This run uses the IHP SG13G2 PDK with a modified .lib file. The gates' delay, capacitance and power values were changed, so the results differ from those of the original IHP SG13G2. The other PDK files (.lef, .gds, wire RC) are unchanged.

--- config.mk ---
export PLATFORM = ihp-sg13g2
export DESIGN_NAME = alu_muldiv
export DESIGN_NICKNAME = d
export VERILOG_FILES = /design/src/rtl/muldiv_pkg.sv /design/src/rtl/muldiv_iter_core.sv /design/src/rtl/alu_muldiv.sv
export SDC_FILE = /design/constraint.sdc
export NUM_CORES = 1
export LEC_CHECK = 0
export BUFFER_PORTS_ARGS = -buffer_cell sg13g2_buf_1
export CORE_MARGIN = 20
export CORE_UTILIZATION = 25
export CTS_CLUSTER_SIZE = 8
export DETAILED_ROUTE_END_ITERATION = 7
export HOLD_SLACK_MARGIN = 0.12
export LIB_FILES = /design/modified/sg13g2_stdcell_typ_1p20V_25C.lib
export PLACE_DENSITY_LB_ADDON = 0.25
export REMOVE_ABC_BUFFERS = 1
export SYNTH_ARGS = -nofsm -noshare
export SYNTH_HDL_FRONTEND = slang
export SYNTH_SLANG_ARGS = --single-unit
--- constraint.sdc ---
create_clock -name clk -period 4.08 [get_ports clk]
set_input_delay 0.204 -clock clk [delete_from_list [all_inputs] [get_ports clk]]
set_output_delay 0.204 -clock clk [all_outputs]
set_load 0.005 [all_outputs]
--- src/rtl/muldiv_pkg.sv ---
// ============================================================================
// Module      : muldiv_pkg
// Description : Shared op/state encodings and operand-sign helpers for alu_muldiv.
// Revision    : 1.0 - initial release
// ============================================================================
`default_nettype none

package muldiv_pkg;

  typedef enum logic [2:0] {
    MD_MUL    = 3'b000,
    MD_MULH   = 3'b001,
    MD_MULHSU = 3'b010,
    MD_MULHU  = 3'b011,
    MD_DIV    = 3'b100,
    MD_DIVU   = 3'b101,
    MD_REM    = 3'b110,
    MD_REMU   = 3'b111
  } md_op_e;

  typedef enum logic [1:0] {
    IDLE = 2'd0,
    CALC = 2'd1,
    DONE = 2'd2
  } md_state_e;

  function automatic logic is_div_op(input md_op_e op);
    return op[2];
  endfunction

  function automatic logic is_rem_op(input md_op_e op);
    return op[2] & op[1];
  endfunction

  function automatic logic a_is_signed(input md_op_e op);
    return (op == MD_MULH) || (op == MD_MULHSU) || (op == MD_DIV) || (op == MD_REM);
  endfunction

  function automatic logic b_is_signed(input md_op_e op);
    return (op == MD_MULH) || (op == MD_DIV) || (op == MD_REM);
  endfunction

endpackage

`default_nettype wire

--- src/rtl/muldiv_iter_core.sv ---
// ============================================================================
// Module      : muldiv_iter_core
// Description : Unsigned one-bit-per-cycle shift-add multiplier / restoring divider.
// Revision    : 1.0 - initial release
// ============================================================================
`default_nettype none

module muldiv_iter_core #(
  parameter int DW    = 32,
  parameter int CNT_W = $clog2(DW) + 1
) (
  input  logic          clk,
  input  logic          rst,
  input  logic          start_i,
  input  logic          abort_i,
  input  logic          is_div_i,
  input  logic [DW-1:0] a_i,
  input  logic [DW-1:0] b_i,
  output logic          done_o,
  output logic [DW-1:0] hi_nxt_o,
  output logic [DW-1:0] lo_nxt_o
);

  localparam logic [CNT_W-1:0] c_last = CNT_W'(DW - 1);

  logic             r_busy;
  logic             r_is_div;
  logic [CNT_W-1:0] r_cnt;
  logic [DW-1:0]    r_hi;
  logic [DW-1:0]    r_lo;
  logic [DW-1:0]    r_b;

  logic [DW:0]      w_sum;
  logic [DW:0]      w_shift;
  logic [DW:0]      w_diff;
  logic [DW-1:0]    w_mul_hi;
  logic [DW-1:0]    w_mul_lo;
  logic [DW-1:0]    w_div_hi;
  logic [DW-1:0]    w_div_lo;

  // hi:lo is the running product (mul) or partial remainder:dividend/quotient (div)
  always_comb begin
    w_sum    = {1'b0, r_hi} + (r_lo[0] ? {1'b0, r_b} : '0);
    w_mul_hi = w_sum[DW:1];
    w_mul_lo = {w_sum[0], r_lo[DW-1:1]};

    w_shift  = {r_hi, r_lo[DW-1]};
    w_diff   = w_shift - {1'b0, r_b};
    w_div_hi = w_diff[DW] ? w_shift[DW-1:0] : w_diff[DW-1:0];
    w_div_lo = {r_lo[DW-2:0], ~w_diff[DW]};
  end

  assign hi_nxt_o = r_is_div ? w_div_hi : w_mul_hi;
  assign lo_nxt_o = r_is_div ? w_div_lo : w_mul_lo;
  assign done_o   = r_busy && (r_cnt == c_last);

  always_ff @(posedge clk or posedge rst) begin
    if (rst) begin
      r_busy   <= 1'b0;
      r_is_div <= 1'b0;
      r_cnt    <= '0;
      r_hi     <= '0;
      r_lo     <= '0;
      r_b      <= '0;
    end else if (abort_i) begin
      r_busy <= 1'b0;
      r_cnt  <= '0;
    end else if (start_i) begin
      r_busy   <= 1'b1;
      r_is_div <= is_div_i;
      r_cnt    <= '0;
      r_hi     <= '0;
      r_lo     <= a_i;
      r_b      <= b_i;
    end else if (r_busy) begin
      r_hi   <= hi_nxt_o;
      r_lo   <= lo_nxt_o;
      r_cnt  <= done_o ? '0 : r_cnt + 1'b1;
      r_busy <= !done_o;
    end
  end

endmodule

`default_nettype wire

--- src/rtl/alu_muldiv.sv ---
// ============================================================================
// Module      : alu_muldiv
// Description : Multi-cycle RV32M execute unit: handshake, FSM, signs, fast path.
// Revision    : 1.0 - initial release
// ============================================================================
`default_nettype none

module alu_muldiv
  import muldiv_pkg::*;
#(
  parameter int DW    = 32,
  parameter int CNT_W = $clog2(DW) + 1
) (
  input  logic          clk,
  input  logic          rst,
  input  logic          valid_i,
  output logic          ready_o,
  input  logic [2:0]    op_i,
  input  logic [DW-1:0] operand_a_i,
  input  logic [DW-1:0] operand_b_i,
  input  logic          flush_i,
  output logic          valid_o,
  input  logic          ready_i,
  output logic [DW-1:0] result_o,
  output logic          busy_o
);

  localparam logic [DW-1:0] c_min = {1'b1, {(DW-1){1'b0}}};

  md_state_e       r_state;
  md_state_e       w_state_nxt;
  md_op_e          r_op;
  logic            r_neg;
  logic [DW-1:0]   r_result;

  md_op_e          w_op;
  logic            w_accept;
  logic            w_sa;
  logic            w_sb;
  logic            w_neg;
  logic [DW-1:0]   w_mag_a;
  logic [DW-1:0]   w_mag_b;
  logic            w_div_zero;
  logic            w_ovf;
  logic            w_fast;
  logic [DW-1:0]   w_fast_result;

  logic            w_core_done;
  logic [DW-1:0]   w_hi_nxt;
  logic [DW-1:0]   w_lo_nxt;
  logic [2*DW-1:0] w_prod;
  logic [DW-1:0]   w_quo;
  logic [DW-1:0]   w_rem;
  logic [DW-1:0]   w_calc_result;

  assign w_op     = md_op_e'(op_i);
  assign w_accept = valid_i && (r_state == IDLE) && !flush_i;

  assign w_sa    = a_is_signed(w_op) & operand_a_i[DW-1];
  assign w_sb    = b_is_signed(w_op) & operand_b_i[DW-1];
  assign w_mag_a = w_sa ? (~operand_a_i + 1'b1) : operand_a_i;
  assign w_mag_b = w_sb ? (~operand_b_i + 1'b1) : operand_b_i;
  // Remainder follows the dividend sign; product and quotient follow sa^sb
  assign w_neg   = is_rem_op(w_op) ? w_sa : (w_sa ^ w_sb);

  assign w_div_zero = is_div_op(w_op) && (operand_b_i == '0);
  assign w_ovf      = ((w_op == MD_DIV) || (w_op == MD_REM)) &&
                      (operand_a_i == c_min) && (operand_b_i == '1);
  assign w_fast     = w_div_zero || w_ovf;

  always_comb begin
    w_fast_result = '0;
    if (w_div_zero) begin
      w_fast_result = is_rem_op(w_op) ? operand_a_i : '1;
    end else if (w_ovf) begin
      w_fast_result = is_rem_op(w_op) ? '0 : c_min;
    end
  end

  muldiv_iter_core #(
    .DW    (DW),
    .CNT_W (CNT_W)
  ) u_core (
    .clk      (clk),
    .rst      (rst),
    .start_i  (w_accept && !w_fast),
    .abort_i  (flush_i),
    .is_div_i (is_div_op(w_op)),
    .a_i      (w_mag_a),
    .b_i      (w_mag_b),
    .done_o   (w_core_done),
    .hi_nxt_o (w_hi_nxt),
    .lo_nxt_o (w_lo_nxt)
  );

  // Final iteration's values are sign-corrected and registered in the same cycle
  assign w_prod = r_neg ? (~{w_hi_nxt, w_lo_nxt} + 1'b1) : {w_hi_nxt, w_lo_nxt};
  assign w_quo  = r_neg ? (~w_lo_nxt + 1'b1) : w_lo_nxt;
  assign w_rem  = r_neg ? (~w_hi_nxt + 1'b1) : w_hi_nxt;

  always_comb begin
    w_calc_result = '0;
    case (r_op)
      MD_MUL:                         w_calc_result = w_prod[DW-1:0];
      MD_MULH, MD_MULHSU, MD_MULHU:   w_calc_result = w_prod[2*DW-1:DW];
      MD_DIV, MD_DIVU:                w_calc_result = w_quo;
      MD_REM, MD_REMU:                w_calc_result = w_rem;
      default:                        w_calc_result = '0;
    endcase
  end

  always_ff @(posedge clk or posedge rst) begin
    if (rst) begin
      r_state <= IDLE;
    end else begin
      r_state <= w_state_nxt;
    end
  end

  always_comb begin
    w_state_nxt = r_state;
    case (r_state)
      IDLE:    if (w_accept) w_state_nxt = w_fast ? DONE : CALC;
      CALC:    if (w_core_done) w_state_nxt = DONE;
      DONE:    if (ready_i) w_state_nxt = IDLE;
      default: w_state_nxt = IDLE;
    endcase
    if (flush_i) begin
      w_state_nxt = IDLE;
    end
  end

  always_ff @(posedge clk or posedge rst) begin
    if (rst) begin
      r_op     <= MD_MUL;
      r_neg    <= 1'b0;
      r_result <= '0;
    end else if (!flush_i) begin
      if (w_accept) begin
        r_op  <= w_op;
        r_neg <= w_neg;
        if (w_fast) begin
          r_result <= w_fast_result;
        end
      end else if ((r_state == CALC) && w_core_done) begin
        r_result <= w_calc_result;
      end
    end
  end

  assign result_o = r_result;
  assign valid_o  = (r_state == DONE);
  assign ready_o  = (r_state == IDLE);
  assign busy_o   = (r_state != IDLE);

endmodule

`default_nettype wire

--- ihp-sg13g2_excerpts/config.mk ---
# Excerpt of ihp-sg13g2/config.mk
# The design's config.mk overrides what is set with ?=.
export DONT_USE_CELLS += \
sg13g2_lgcp_1 \
sg13g2_sighold \
sg13g2_slgcp_1 \
sg13g2_dfrbp_2
export MIN_ROUTING_LAYER    ?= Metal2
export MAX_ROUTING_LAYER    ?= Metal5
--- ihp-sg13g2_excerpts/tech.lef ---
# Excerpt of ihp-sg13g2/lef/sg13g2_tech.lef
LAYER Metal1
  TYPE ROUTING ;
  DIRECTION HORIZONTAL ;
  PITCH 0.42 ;
  WIDTH 0.16 ;
END Metal1
LAYER Metal2
  TYPE ROUTING ;
  DIRECTION VERTICAL ;
  PITCH 0.48 ;
  WIDTH 0.20 ;
END Metal2
LAYER Metal3
  TYPE ROUTING ;
  DIRECTION HORIZONTAL ;
  PITCH 0.42 ;
  WIDTH 0.20 ;
END Metal3
LAYER Metal4
  TYPE ROUTING ;
  DIRECTION VERTICAL ;
  PITCH 0.48 ;
  WIDTH 0.20 ;
END Metal4
LAYER Metal5
  TYPE ROUTING ;
  DIRECTION HORIZONTAL ;
  PITCH 0.42 ;
  WIDTH 0.20 ;
END Metal5
# Excerpt of ihp-sg13g2/lef/sg13g2_stdcell.lef
SITE CoreSite
  CLASS CORE ;
  SIZE 0.48 BY 3.78 ;
END CoreSite
--- ihp-sg13g2_excerpts/setRC.tcl ---
# Excerpt of ihp-sg13g2/setRC.tcl
# kohm/um and pF/um, for estimates until the routed wires are extracted.
set_layer_rc -layer Metal2 -resistance 2.53519E-03 -capacitance 1.69121E-04
set_layer_rc -layer Metal3 -resistance 1.54329E-03 -capacitance 1.82832E-04
set_layer_rc -layer Metal4 -resistance 6.31424E-04 -capacitance 1.66454E-04
set_layer_rc -layer Metal5 -resistance 6.84051E-04 -capacitance 8.57431E-05
set_wire_rc -signal -resistance 2.07259E-03 -capacitance 1.73072E-04
set_wire_rc -clock -resistance 2.48603E-03 -capacitance 1.44812E-04
--- ihp-sg13g2_excerpts/modified/cells.lib ---
/* modified .lib: these are not the original PDK's values */
/* An excerpt, not the whole library; the values are the modified ones that the flow read. Cells:
   for some kinds of gate, the type with the most instances after synthesis of the first run. Some
   cells of the worst setup path after layout of the first run are included. Delay tables are given
   for some arcs of that path, cut to the rows and columns near its slews and loads. Where several
   tables fit an arc's edges, the slowest sets its delay; tables that set no delay on this path are
   left out. Further tables are examples, with their first few index points only. Everything else is
   left out. */
/* /design/modified/sg13g2_stdcell_typ_1p20V_25C.lib (modified) */
library (sg13g2_stdcell_typ_1p20V_25C) {
  delay_model : table_lookup;
  capacitive_load_unit (1,pf);
  leakage_power_unit : "1pW";
  time_unit : "1ns";
  voltage_unit : "1V";
  nom_voltage : 1.2;
  power_lut_template (POWER_7x7ds1) {
    variable_1 : input_transition_time;
    variable_2 : total_output_net_capacitance;
  }
  lu_table_template (TIMING_DELAY_7x7ds1) {
    variable_1 : input_net_transition;
    variable_2 : total_output_net_capacitance;
  }
  power_lut_template (passive_POWER_7x1ds1) {
    variable_1 : input_transition_time;
  }
  cell (sg13g2_a21oi_1) {
    area : 9.072;
    cell_leakage_power : 80.1339;
    pin (Y) {
      direction : "output";
      function : "!((A1*A2)+B1)";
      timing () {
        related_pin : "B1";
        timing_sense : negative_unate;
        timing_type : combinational;
        when : "(A1 * !A2)";
        cell_fall (TIMING_DELAY_7x7ds1) {
          index_1 ("0.174, 0.3294");
          index_2 ("0.001, 0.0234, 0.039");
          values ( \
            "0.065658, 0.182922, 0.235159", \
            "0.083265, 0.243972, 0.310878" \
          );
        }
      }
    }
    pin (A1) {
      direction : "input";
      capacitance : 0.00195905;
    }
    pin (A2) {
      direction : "input";
      capacitance : 0.00198217;
    }
    pin (B1) {
      direction : "input";
      capacitance : 0.00187089;
    }
  }
  cell (sg13g2_and2_1) {
    area : 9.072;
    cell_leakage_power : 67.4289;
    pin (X) {
      direction : "output";
      function : "(A*B)";
    }
    pin (A) {
      direction : "input";
      capacitance : 0.00221203;
    }
    pin (B) {
      direction : "input";
      capacitance : 0.00220642;
    }
  }
  cell (sg13g2_and4_1) {
    area : 14.5152;
    pin (X) {
      direction : "output";
      function : "(A*B*C*D)";
      timing () {
        related_pin : "B";
        timing_sense : positive_unate;
        timing_type : combinational;
        cell_rise (TIMING_DELAY_7x7ds1) {
          index_1 ("0.0966, 0.174, 0.3294");
          index_2 ("0.001, 0.0234");
          values ( \
            "0.233999, 0.358412", \
            "0.269034, 0.395625", \
            "0.32346, 0.454447" \
          );
        }
      }
    }
    pin (A) {
      direction : "input";
      capacitance : 0.0020617;
    }
    pin (B) {
      direction : "input";
      capacitance : 0.00217134;
    }
    pin (C) {
      direction : "input";
      capacitance : 0.00216734;
    }
    pin (D) {
      direction : "input";
      capacitance : 0.00217426;
    }
  }
  cell (sg13g2_buf_1) {
    area : 7.2576;
    cell_leakage_power : 90.4599;
    pin (X) {
      direction : "output";
      function : "A";
    }
    pin (A) {
      direction : "input";
      capacitance : 0.00190125;
    }
  }
  cell (sg13g2_buf_8) {
    area : 23.5872;
    pin (X) {
      direction : "output";
      function : "A";
      timing () {
        related_pin : "A";
        timing_sense : positive_unate;
        timing_type : combinational;
        cell_fall (TIMING_DELAY_7x7ds1) {
          index_1 ("0.0186, 0.0966, 0.174");
          index_2 ("0.001, 0.1872");
          values ( \
            "0.0876267, 0.178732", \
            "0.139275, 0.232062", \
            "0.173662, 0.269457" \
          );
        }
      }
    }
    pin (A) {
      direction : "input";
      capacitance : 0.00719526;
    }
  }
  cell (sg13g2_dfrbpq_1) {
    area : 48.9888;
    cell_leakage_power : 250.153;
    pin (Q) {
      direction : "output";
      function : "IQ";
      timing () {
        related_pin : "CLK";
        timing_sense : non_unate;
        timing_type : rising_edge;
        cell_rise (TIMING_DELAY_7x7ds1) {
          index_1 ("0.0186, 0.0966, 0.174");
          index_2 ("0.001, 0.0234");
          values ( \
            "0.234468, 0.332334", \
            "0.290824, 0.389553", \
            "0.329328, 0.427875" \
          );
        }
      }
    }
    pin (CLK) {
      direction : "input";
      capacitance : 0.00210496;
      internal_power () {
        rise_power (passive_POWER_7x1ds1) {
          index_1 ("0.0186, 0.0966");
          values ( \
            "0.00894791, 0.00863501" \
          );
        }
      }
    }
    pin (D) {
      direction : "input";
      capacitance : 0.00107891;
    }
    pin (RESET_B) {
      direction : "input";
      capacitance : 0.00386586;
    }
    ff (IQ,IQN) {
      clear : "RESET_B'";
      clocked_on : "CLK";
      next_state : "D";
    }
  }
  cell (sg13g2_inv_1) {
    area : 5.4432;
    cell_leakage_power : 59.223;
    pin (Y) {
      direction : "output";
      function : "!(A)";
      timing () {
        related_pin : "A";
        timing_sense : negative_unate;
        timing_type : combinational;
        cell_rise (TIMING_DELAY_7x7ds1) {
          index_1 ("0.0186, 0.0966");
          index_2 ("0.001, 0.0234");
          values ( \
            "0.0310527, 0.128194", \
            "0.0601484, 0.192342" \
          );
        }
      }
    }
    pin (A) {
      direction : "input";
      capacitance : 0.00283878;
    }
  }
  cell (sg13g2_mux2_1) {
    area : 18.144;
    cell_leakage_power : 147.803;
    pin (X) {
      direction : "output";
      function : "(!S*A0)+(S*A1)";
      timing () {
        related_pin : "S";
        timing_sense : negative_unate;
        timing_type : combinational;
        when : "(A0 * !A1)";
        cell_fall (TIMING_DELAY_7x7ds1) {
          index_1 ("0.0186, 0.0966, 0.174");
          index_2 ("0.001, 0.0234");
          values ( \
            "0.11643, 0.171935", \
            "0.144473, 0.199917", \
            "0.162343, 0.217689" \
          );
        }
      }
    }
    pin (A0) {
      direction : "input";
      capacitance : 0.00183516;
    }
    pin (A1) {
      direction : "input";
      capacitance : 0.00190384;
    }
    pin (S) {
      direction : "input";
      capacitance : 0.0033332;
    }
  }
  cell (sg13g2_nand2_1) {
    area : 7.2576;
    cell_leakage_power : 64.9965;
    pin (Y) {
      direction : "output";
      function : "!(A*B)";
      internal_power () {
        related_pin : "B";
        rise_power (POWER_7x7ds1) {
          index_1 ("0.0186, 0.0966, 0.174");
          index_2 ("0.001, 0.0234, 0.039");
          values ( \
            "0.00164961, 0.00177438, 0.00175351", \
            "0.0015206, 0.00165926, 0.00166365", \
            "0.00161898, 0.00160711, 0.00163849" \
          );
        }
      }
    }
    pin (A) {
      direction : "input";
      capacitance : 0.00274163;
    }
    pin (B) {
      direction : "input";
      capacitance : 0.00282921;
    }
  }
  cell (sg13g2_nand3_1) {
    area : 9.072;
    pin (Y) {
      direction : "output";
      function : "!(A*B*C)";
      timing () {
        related_pin : "C";
        timing_sense : negative_unate;
        timing_type : combinational;
        cell_rise (TIMING_DELAY_7x7ds1) {
          index_1 ("0.0966, 0.174");
          index_2 ("0.001, 0.0234");
          values ( \
            "0.0531081, 0.120049", \
            "0.0681805, 0.15067" \
          );
        }
      }
    }
    pin (A) {
      direction : "input";
      capacitance : 0.00273578;
    }
    pin (B) {
      direction : "input";
      capacitance : 0.00285902;
    }
    pin (C) {
      direction : "input";
      capacitance : 0.00283021;
    }
  }
  cell (sg13g2_nor2_1) {
    area : 7.2576;
    cell_leakage_power : 53.9003;
    pin (Y) {
      direction : "output";
      function : "!(A+B)";
    }
    pin (A) {
      direction : "input";
      capacitance : 0.00206766;
    }
    pin (B) {
      direction : "input";
      capacitance : 0.00198496;
    }
  }
  cell (sg13g2_nor2b_1) {
    area : 9.072;
    pin (Y) {
      direction : "output";
      function : "!(A+!B_N)";
      timing () {
        related_pin : "B_N";
        timing_sense : positive_unate;
        timing_type : combinational;
        cell_rise (TIMING_DELAY_7x7ds1) {
          index_1 ("0.0966, 0.174");
          index_2 ("0.001, 0.0234");
          values ( \
            "0.124406, 0.279642", \
            "0.149847, 0.305297" \
          );
        }
      }
    }
    pin (A) {
      direction : "input";
      capacitance : 0.00198797;
    }
    pin (B_N) {
      direction : "input";
      capacitance : 0.00154083;
    }
  }
  cell (sg13g2_o21ai_1) {
    area : 9.072;
    cell_leakage_power : 78.5168;
    pin (Y) {
      direction : "output";
      function : "!((A1+A2)*B1)";
      timing () {
        related_pin : "A1";
        timing_sense : negative_unate;
        timing_type : combinational;
        cell_fall (TIMING_DELAY_7x7ds1) {
          index_1 ("0.0186, 0.0966");
          index_2 ("0.001, 0.0234");
          values ( \
            "0.0481964, 0.147039", \
            "0.0761407, 0.183617" \
          );
        }
      }
      internal_power () {
        related_pin : "B1";
        rise_power (POWER_7x7ds1) {
          index_1 ("0.0186, 0.0966, 0.174");
          index_2 ("0.001, 0.0234");
          values ( \
            "0.00189875, 0.00247455", \
            "0.0017268, 0.00220992", \
            "0.00189305, 0.00204774" \
          );
        }
      }
    }
    pin (A1) {
      direction : "input";
      capacitance : 0.00259609;
    }
    pin (A2) {
      direction : "input";
      capacitance : 0.00257226;
    }
    pin (B1) {
      direction : "input";
      capacitance : 0.00247142;
    }
  }
  cell (sg13g2_or2_1) {
    area : 9.072;
    cell_leakage_power : 65.4901;
    pin (X) {
      direction : "output";
      function : "(A+B)";
      timing () {
        related_pin : "A";
        timing_sense : positive_unate;
        timing_type : combinational;
        cell_rise (TIMING_DELAY_7x7ds1) {
          index_1 ("0.0186, 0.0966");
          index_2 ("0.001, 0.0234, 0.039");
          values ( \
            "0.0631307, 0.137022, 0.185667", \
            "0.104754, 0.179231, 0.227936" \
          );
        }
      }
    }
    pin (A) {
      direction : "input";
      capacitance : 0.00175281;
    }
    pin (B) {
      direction : "input";
      capacitance : 0.00163096;
    }
  }
  cell (sg13g2_xnor2_1) {
    area : 14.5152;
    cell_leakage_power : 204.505;
    pin (Y) {
      direction : "output";
      function : "!(A^B)";
      timing () {
        related_pin : "A";
        timing_sense : non_unate;
        timing_type : combinational;
        cell_rise (TIMING_DELAY_7x7ds1) {
          index_1 ("0.0186, 0.0966, 0.174");
          index_2 ("0.001, 0.0234");
          values ( \
            "0.0810502, 0.277758", \
            "0.122087, 0.325689", \
            "0.14758, 0.367087" \
          );
        }
      }
    }
    pin (A) {
      direction : "input";
      capacitance : 0.00455365;
    }
    pin (B) {
      direction : "input";
      capacitance : 0.00412153;
    }
  }
}
(results with the modified .lib)
Cells and area after synthesis of the first run, for the excerpt's cell types

Instances and area:

| cell type                     | count | total area (µm²) |
|---|---|---|
| o21ai_1                       | 329   | 2984.7 |
| nand2_1                       | 307   | 2228.1 |
| buf_1                         | 247   | 1792.6 |
| nor2_1                        | 184   | 1335.4 |
| dfrbpq_1                      | 142   | 6956.4 |
| a21oi_1                       | 138   | 1251.9 |
| xnor2_1                       | 125   | 1814.4 |
| nand3_1                       | 80    | 725.8 |
| inv_1                         | 80    | 435.5 |
| mux2_1                        | 65    | 1179.4 |
| nor2b_1                       | 61    | 553.4 |
| or2_1                         | 54    | 489.9 |
| and2_1                        | 52    | 471.7 |
| buf_8                         | 33    | 778.4 |
| and4_1                        | 19    | 275.8 |
| types not in the excerpt (22) | 805   | 9488.5 |
| all cells                     | 2721  | 32761.8 |

Worst setup path after layout of the first run, arc by arc

Loads are pin plus wire capacitance. Wire resistance can move a delay away from a plain table lookup.

Path type: flip-flop to flip-flop
Clock arrival at the launching flip-flop: 0.4176 ns

Arc by arc:

| cell type | arc      | edge in and out | wire delay to the input (ns) | input transition (ns) | fanout | load capacitance (pF) | cell delay (ns) |
|---|---|---|---|---|---|---|---|
| dfrbpq_1  | CLK -> Q | rise -> rise    | 0.0000                       | 0.0291                | 6      | 0.0213                | 0.3307 |
| nor2b_1   | B_N -> Y | rise -> rise    | 0.0002                       | 0.1403                | 2      | 0.0099                | 0.2001 |
| buf_1     | A -> X   | rise -> rise    | 0.0000                       | 0.1278                | 3      | 0.0102                | 0.1649 |
| o21ai_1   | A1 -> Y  | rise -> fall    | 0.0001                       | 0.0731                | 1      | 0.0145                | 0.1309 |
| nand3_1   | C -> Y   | fall -> rise    | 0.0003                       | 0.1074                | 2      | 0.0098                | 0.0824 |
| nand4_1   | B -> Y   | rise -> fall    | 0.0001                       | 0.0617                | 1      | 0.0068                | 0.1141 |
| a22oi_1   | A1 -> Y  | fall -> rise    | 0.0001                       | 0.0963                | 3      | 0.0198                | 0.2322 |
| a21o_1    | A2 -> X  | rise -> rise    | 0.0007                       | 0.2346                | 2      | 0.0063                | 0.2049 |
| a221oi_1  | B2 -> Y  | rise -> fall    | 0.0000                       | 0.0516                | 1      | 0.0027                | 0.0826 |
| buf_2     | A -> X   | fall -> fall    | 0.0000                       | 0.0837                | 3      | 0.0195                | 0.1619 |
| buf_8     | A -> X   | fall -> fall    | 0.0003                       | 0.0598                | 6      | 0.0373                | 0.1324 |
| buf_1     | A -> X   | fall -> fall    | 0.0004                       | 0.0414                | 2      | 0.0072                | 0.1078 |
| buf_1     | A -> X   | fall -> fall    | 0.0000                       | 0.0442                | 2      | 0.0108                | 0.1222 |
| o21ai_1   | A1 -> Y  | fall -> rise    | 0.0001                       | 0.0593                | 1      | 0.0030                | 0.1000 |
| and3_2    | C -> X   | rise -> rise    | 0.0000                       | 0.0836                | 2      | 0.0122                | 0.2561 |
| and4_2    | A -> X   | rise -> rise    | 0.0003                       | 0.0750                | 4      | 0.0189                | 0.3043 |
| and3_2    | B -> X   | rise -> rise    | 0.0003                       | 0.1112                | 5      | 0.0260                | 0.3087 |
| and4_1    | B -> X   | rise -> rise    | 0.0004                       | 0.1163                | 4      | 0.0137                | 0.3139 |
| mux2_1    | S -> X   | rise -> fall    | 0.0002                       | 0.1176                | 1      | 0.0024                | 0.1527 |
| a221oi_1  | C1 -> Y  | fall -> rise    | 0.0000                       | 0.0292                | 1      | 0.0070                | 0.1288 |
| a21oi_1   | B1 -> Y  | rise -> fall    | 0.0001                       | 0.1966                | 1      | 0.0029                | 0.0789 |
| o21ai_1   | A2 -> Y  | fall -> rise    | 0.0000                       | 0.0823                | 1      | 0.0020                | 0.0930 |

Data arrival time: 4.2250 ns
Data required time: 4.3214 ns
Slack: 0.0964 ns

(results with the modified .lib)
==> results of run 1 <==
## power by group
part / switching, mW / total (mW) / internal, mW
logic: 3.61 / 6.41 / 2.80
clock network: 0.581 / 2.15 / 1.57
registers: 0.224 / 2.13 / 1.91
total: 4.41 / 10.7 / 6.28
## cell type report
| class | instances | area (um^2) |
|---|---|---|
| Inverter | 83 | 457.2 |
| Multi-Input combinational cell | 2068 | 21120 |
| Fill cell | 9194 | 93800 |
| Timing Repair Buffer | 630 | 5106 |
| Sequential cell | 142 | 6967 |
| Clock buffer | 63 | 2350 |
## metal layers
metal   GRT usage (%)  up-vias  wire length [um]
Metal5              0        -                51
Metal4        0.08848        8              3088
Metal3          13.62      435             46840
Metal1              -     9845                 -
Metal2          17.87     9064             48220
## worst max-delay path by stage
| stage | to | slack (ns) |
|---|---|---|
| 2_1_floorplan | u_core.r_lo[0] | -2.09 |
| 3_3_place_gp | result_o[13] | -0.06 |
| 3_5_place_dp | result_o[13] | -0.14 |
| 4_1_cts | result_o[11] | 0.009 |
| 5_1_grt | result_o[21] | -0.05 |
| 6_report | result_o[22] | 0.1 |
## cells in the final DEF, fill, tap and decap left out, types with 16 or more instances in the layout
cell,instances
nor4_1,42
nor2b_1,58
a221oi_1,62
dlygate4sd3_1,32
and3_1,22
buf_1,519
or4_1,18
or2_1,54
a21o_1,77
xor2_1,82
buf_16,49
and4_1,16
nand3_1,80
and2_1,51
or3_1,28
buf_2,83
o21ai_1,329
xnor2_1,125
dfrbpq_1,136
inv_1,80
a22oi_1,69
nand2b_1,83
nor3_1,91
nand2_1,306
nor2_1,183
nand3b_1,18
mux2_1,65
a21oi_1,134
nand4_1,44
## cell families after synthesis
logic type      synth area share [%]
flops                          21.23
buf+inv                        14.60
simple gates                   30.36
xor+xnor                       9.171
compound gates                 21.04
mux                            3.600
## repair_timing
item	CTS	global route
hold buffers	21	11
gates resized for setup	4	54
pin swaps	5	34
setup buffers	8	22
endpoints found under the hold margin	21	15
setup endpoints to repair	14	79
## tightest hold or removal path, stage by stage
cell and delay [ns]:
buf_1 0.10, xnor2_1 0.13, o21ai_1 0.08
## cell usage after synthesis (45+ instances only)
cell | n | area [um^2]
nor4_1 | 45 | 489.9
o21ai_1 | 329 | 2985
buf_2 | 95 | 861.8
a21oi_1 | 138 | 1252
nand2b_1 | 84 | 762.0
nor2_1 | 184 | 1335
nand3_1 | 80 | 725.8
xnor2_1 | 125 | 1814
xor2_1 | 82 | 1190
or2_1 | 54 | 489.9
a221oi_1 | 62 | 899.9
nor2b_1 | 61 | 553.4
and2_1 | 52 | 471.7
inv_1 | 80 | 435.5
a22oi_1 | 69 | 748.6
mux2_1 | 65 | 1179
a21o_1 | 77 | 978.0
nor3_1 | 92 | 834.6
buf_1 | 247 | 1793
buf_4 | 49 | 711.2
nand2_1 | 307 | 2228
dfrbpq_1 | 142 | 6956
## stage by stage
step	cells	total power [mW]	area, um^2	setup TNS (ns)	utilization [%]
after global routing	2986	11.51	36000	-0.2701	27.73
final	2986	10.69	36000	0	27.73
after CTS	2954	10.46	35420	0	27.29
after floorplan	2293	6.021	28440	-153.97	-
after detailed placement	2862	8.215	32660	-0.8072	25.16
after global placement	2861	8.252	32650	-0.5206	25.16
## flip-flops by register name, summed over array words and instances, names as in the netlist
register	flops
u_core.r_busy	1
u_core.r_hi	32
u_core.r_cnt	6
u_core.r_b	32
r_state	2
u_core.r_lo	32
r_op	3
result_o	32
r_neg	1
u_core.r_is_div	1
==> results.cfg, run 1 <==
[placement]
pre_cts_slack_ns = -0.1416
dpl.hpwl_um = 82200
port_buffers = 106
globalplace.congestion = 0.5133

[grt]
grt_first_pass_wirelength_um = 143400
grt_max_degree = 17
antenna_found_initial = 1
grt_pass1_vias = 19230
grt_usage_pct = 7.803
grt.overflow.total = 0

[finish]
drive_gt1_share_pct = 6.095
nNetsFinal = 3046
areaGrowthSynthToFinish_pct = 9.868
antenna_cells = 0

[synthesis]
synth_seq_cells = 142
syn_inst = 2721
ys_seq_area_share_pct = 21.23
synth_area_per_cell_um2 = 12.04
syn_area_um2 = 32760
synth_ff_type = dfrbpq_1
ys_warn_count = 1
synth_cell_types = 37

[floorplanning]
n_tap_cell = 0
die_x_um = 402.0
dieArea_um2 = 161600
fp.coreArea_um2 = 129800
rows = 95
die_height_um = 402.0
start_util_pct = 25.24
ios = 107

[sta]
fin_skew_ns = 0.03649
setup_viol = 0
worstMarginPinSlew_ns = 0.5991
post-route-worst-setup-slack_ns = 0.09635
slew_violations = 0
fmax_ghz = 0.2510
maxSlewHeadroom_pct = 76.11
fin_crit_sh_pct = 97.64
hold_violations = 0
fin_crit_ns = 3.984
drv_fanout = 1
holdWs_ns = 0.1591
rsz0062_at_grt = yes

[route]
vias = 19350
routedWlPerCell_um = 32.89
drc_errors = 0
drt_iter0_markers = 1183
drtPass1Iterations = 5
antenna_left = 0
wirelength_um = 98200
vias_per_cell = 6.481

[critical_path]
worstReg2RegEnd = result_o[22]
cp-start-kind = flip-flop
crit_family = simple AND/OR/NAND/NOR gates
cp_data_arrival_time_ns = 4.23
setup.worst_path.start = u_core.r_b[15]
critPathMaxStageDelay_ns = 0.33
crit_path_cell_trace = nor2b_1, buf_1, o21ai_1, nand3_1, nand4_1, a22oi_1, a21o_1, a221oi_1, buf_2, buf_8, buf_1, buf_1, o21ai_1, and3_2, and4_2, and3_2, and4_1, mux2_1, a221oi_1, a21oi_1, o21ai_1
crit_fanout = 6
path_buf_inv = 5
cpMaxStageDelayCell = dfrbpq_1
cp.depth = 21
required_ns = 4.32
crit_type = flip-flop to flip-flop
r2r_cells = 21
r2r-start = u_core.r_b[15]
regToRegSetupSlack_ns = 0.1
cp-end-kind = flip-flop

[clock_network]
htreeDepth = 5
clkLatencyLatePin_ns = 0.45
clock_path_buffers = 3
clk_pin_slew_ns = 0.03
cts_tree = done
clock_sinks = 142
cts-buffers-inserted = 49
cts_root_buf = buf_16

[run]
maxCapViolations = 0

[outcome]
status = complete, but fails checks
violations = fanout limit

[worst_hold_path]
hold_end = u_core.r_b[10]
hold_class = input pin to flip-flop
hold_depth = 3
worstHoldStart = operand_b_i[10]

[power]
static-leakage-power_nw = 4473
p_per_area_nw_per_um2 = 297.1
vdd_drop_max_mv = 10.45
Power figures use the tool's default switching activity.
==> inputs of run 2 (changes only) <==
--- a/config.mk
+++ b/config.mk
@@ -6,7 +6,6 @@
 export NUM_CORES = 1
 export LEC_CHECK = 0
 export BUFFER_PORTS_ARGS = -buffer_cell sg13g2_buf_1
-export CORE_MARGIN = 20
 export CORE_UTILIZATION = 25
 export CTS_CLUSTER_SIZE = 8
 export DETAILED_ROUTE_END_ITERATION = 7
(results with the modified .lib)
==> run 2 against run 1 <==
Against the previous run:
- wire length hardly changed
- sequential cell count unchanged
- sequential share of layout area is 0.39 points lower
- combinational power increased by 5.3%
- count of clock-buffer cells in the layout stayed put
- the flow finishes with violations (fanout limit, setup timing)
- highest routed layer unchanged
- worst hold slack improved by 0.033 ns
- critical path type unchanged
==> results.cfg, run 2 (synthesized netlist as in run 1, its figures left out) <==
[route]
wirelength_um = 98150
vias = 19600
routedWlPerCell_um = 32.16
drc_errors = 0
drt_iter0_markers = 1122
antenna_left = 0
vias_per_cell = 6.423
drtPass1Iterations = 4

[worst_hold_path]
hold_depth = 4
hold_class = input pin to flip-flop

[sta]
maxSlewHeadroom_pct = 74.31
holdWs_ns = 0.1925
drv_fanout = 1
fin_crit_ns = 4.129
slew_violations = 0
fin_crit_sh_pct = 101.2
worstMarginPinSlew_ns = 0.6441
setup_viol = 3
hold_violations = 0
fmax_ghz = 0.2422
rsz0062_at_grt = yes
setup_tns_ns = -0.1075
fin_skew_ns = 0.04108
post-route-worst-setup-slack_ns = -0.04930

[floorplanning]
rows = 95
dieArea_um2 = 157600
ios = 107
fp.coreArea_um2 = 129800
n_tap_cell = 0
die_x_um = 397.0
die_height_um = 397.0
start_util_pct = 25.24

[grt]
grt.overflow.total = 0
grt_pass1_vias = 19230
antenna_found_initial = 1
grt_max_degree = 17
grt_first_pass_wirelength_um = 143200
grt_usage_pct = 7.919

[power]
static-leakage-power_nw = 4444
p_per_area_nw_per_um2 = 300.5
vdd_drop_max_mv = 6.880
power_mw = 11.05

[clock_network]
clock_sinks = 142
cts-buffers-inserted = 49
cts_tree = done
clock_path_buffers = 3
cts_root_buf = buf_16
htreeDepth = 5
clkLatencyLatePin_ns = 0.45
clk_pin_slew_ns = 0.03

[outcome]
violations = fanout limit, setup timing
status = complete, but fails checks

[critical_path]
r2r_cells = 20
crit_fanout = 7
regToRegSetupSlack_ns = -0.05
cp-end-kind = flip-flop
cp-start-kind = flip-flop
required_ns = 4.35
crit_type = flip-flop to flip-flop
cp_data_arrival_time_ns = 4.40

[finish]
layout_common_cells = buf_1, o21ai_1, nand2_1, nor2_1, dfrbpq_1
nNetsFinal = 3112
drive_gt1_share_pct = 7.503
antenna_cells = 0
final_cell_area_um2 = 36780
layout_commonest_cell = buf_1
areaGrowthSynthToFinish_pct = 12.26
utilization_pct = 28.34
fin_cells = 3052

[run]
maxCapViolations = 0

[placement]
place_inst = 2902
globalplace.congestion = 0.5012
placed_area_um2 = 32970
pre_cts_slack_ns = -0.3069
dpl.hpwl_um = 81870
port_buffers = 106
## run 2: cell types whose count changed in the layout (fill, tap and decap cells not counted), sizes merged
cell,previous run,this run
buf,661,725
dlygate4sd3,32,34
## run 2: timing repair
action                                 4_1_cts  5_1_grt
endpoints found under the hold margin       22       15
setup endpoints to repair                   28      108
setup buffers                                9       45
hold buffers                                21       13
pin swaps                                   17       71
gates resized for setup                     19       88
## run 2: layout make-up
cell class                      count  area, um^2
Multi-Input combinational cell   2068       21210
Sequential cell                   142        6976
Fill cell                        9171       93010
Clock buffer                       63        2350
Timing Repair Buffer              696        5786
Inverter                           83       460.9
## run 2: per-layer routing
metal,wire [um],GRT usage [%]
Metal2,48680,18.11
Metal3,46860,13.84
Metal4,2605,0.06632
Metal5,4,0
## run 2: worst max-delay path, cell delays in order, from the launching register on
cell and delay, ns:
dfrbpq_1 0.36, nor2b_2 0.12, o21ai_1 0.12, a21o_1 0.15, nand4_1 0.14, a22oi_1 0.28, buf_1 0.22, nand2_2 0.05
a221oi_1 0.31, buf_8 0.24, buf_8 0.12, mux2_1 0.12, a221oi_1 0.15, and4_2 0.40, and3_2 0.31, buf_2 0.15
nand3_1 0.12, o21ai_1 0.14, nand2_1 0.08, a221oi_1 0.28, nand2b_1 0.11
## run 2: worst paths after layout
path | startpoint | to
worst max-delay path | u_core.r_b[16] | result_o[20]
worst min-delay path | operand_b_i[15] | u_core.r_b[15]
worst max register to register | u_core.r_b[16] | result_o[20]
worst min register to register | u_core.r_cnt[5] | u_core.r_cnt[5]
max in group asynchronous | rst | u_core.r_lo[24]
min in group asynchronous | rst | u_core.r_hi[15]
## run 2: power by group
part | switching (mW) | internal [mW]
Sequential | 0.232 | 1.91
Clock | 0.588 | 1.57
Combinational | 3.70 | 3.05
Total | 4.52 | 6.53
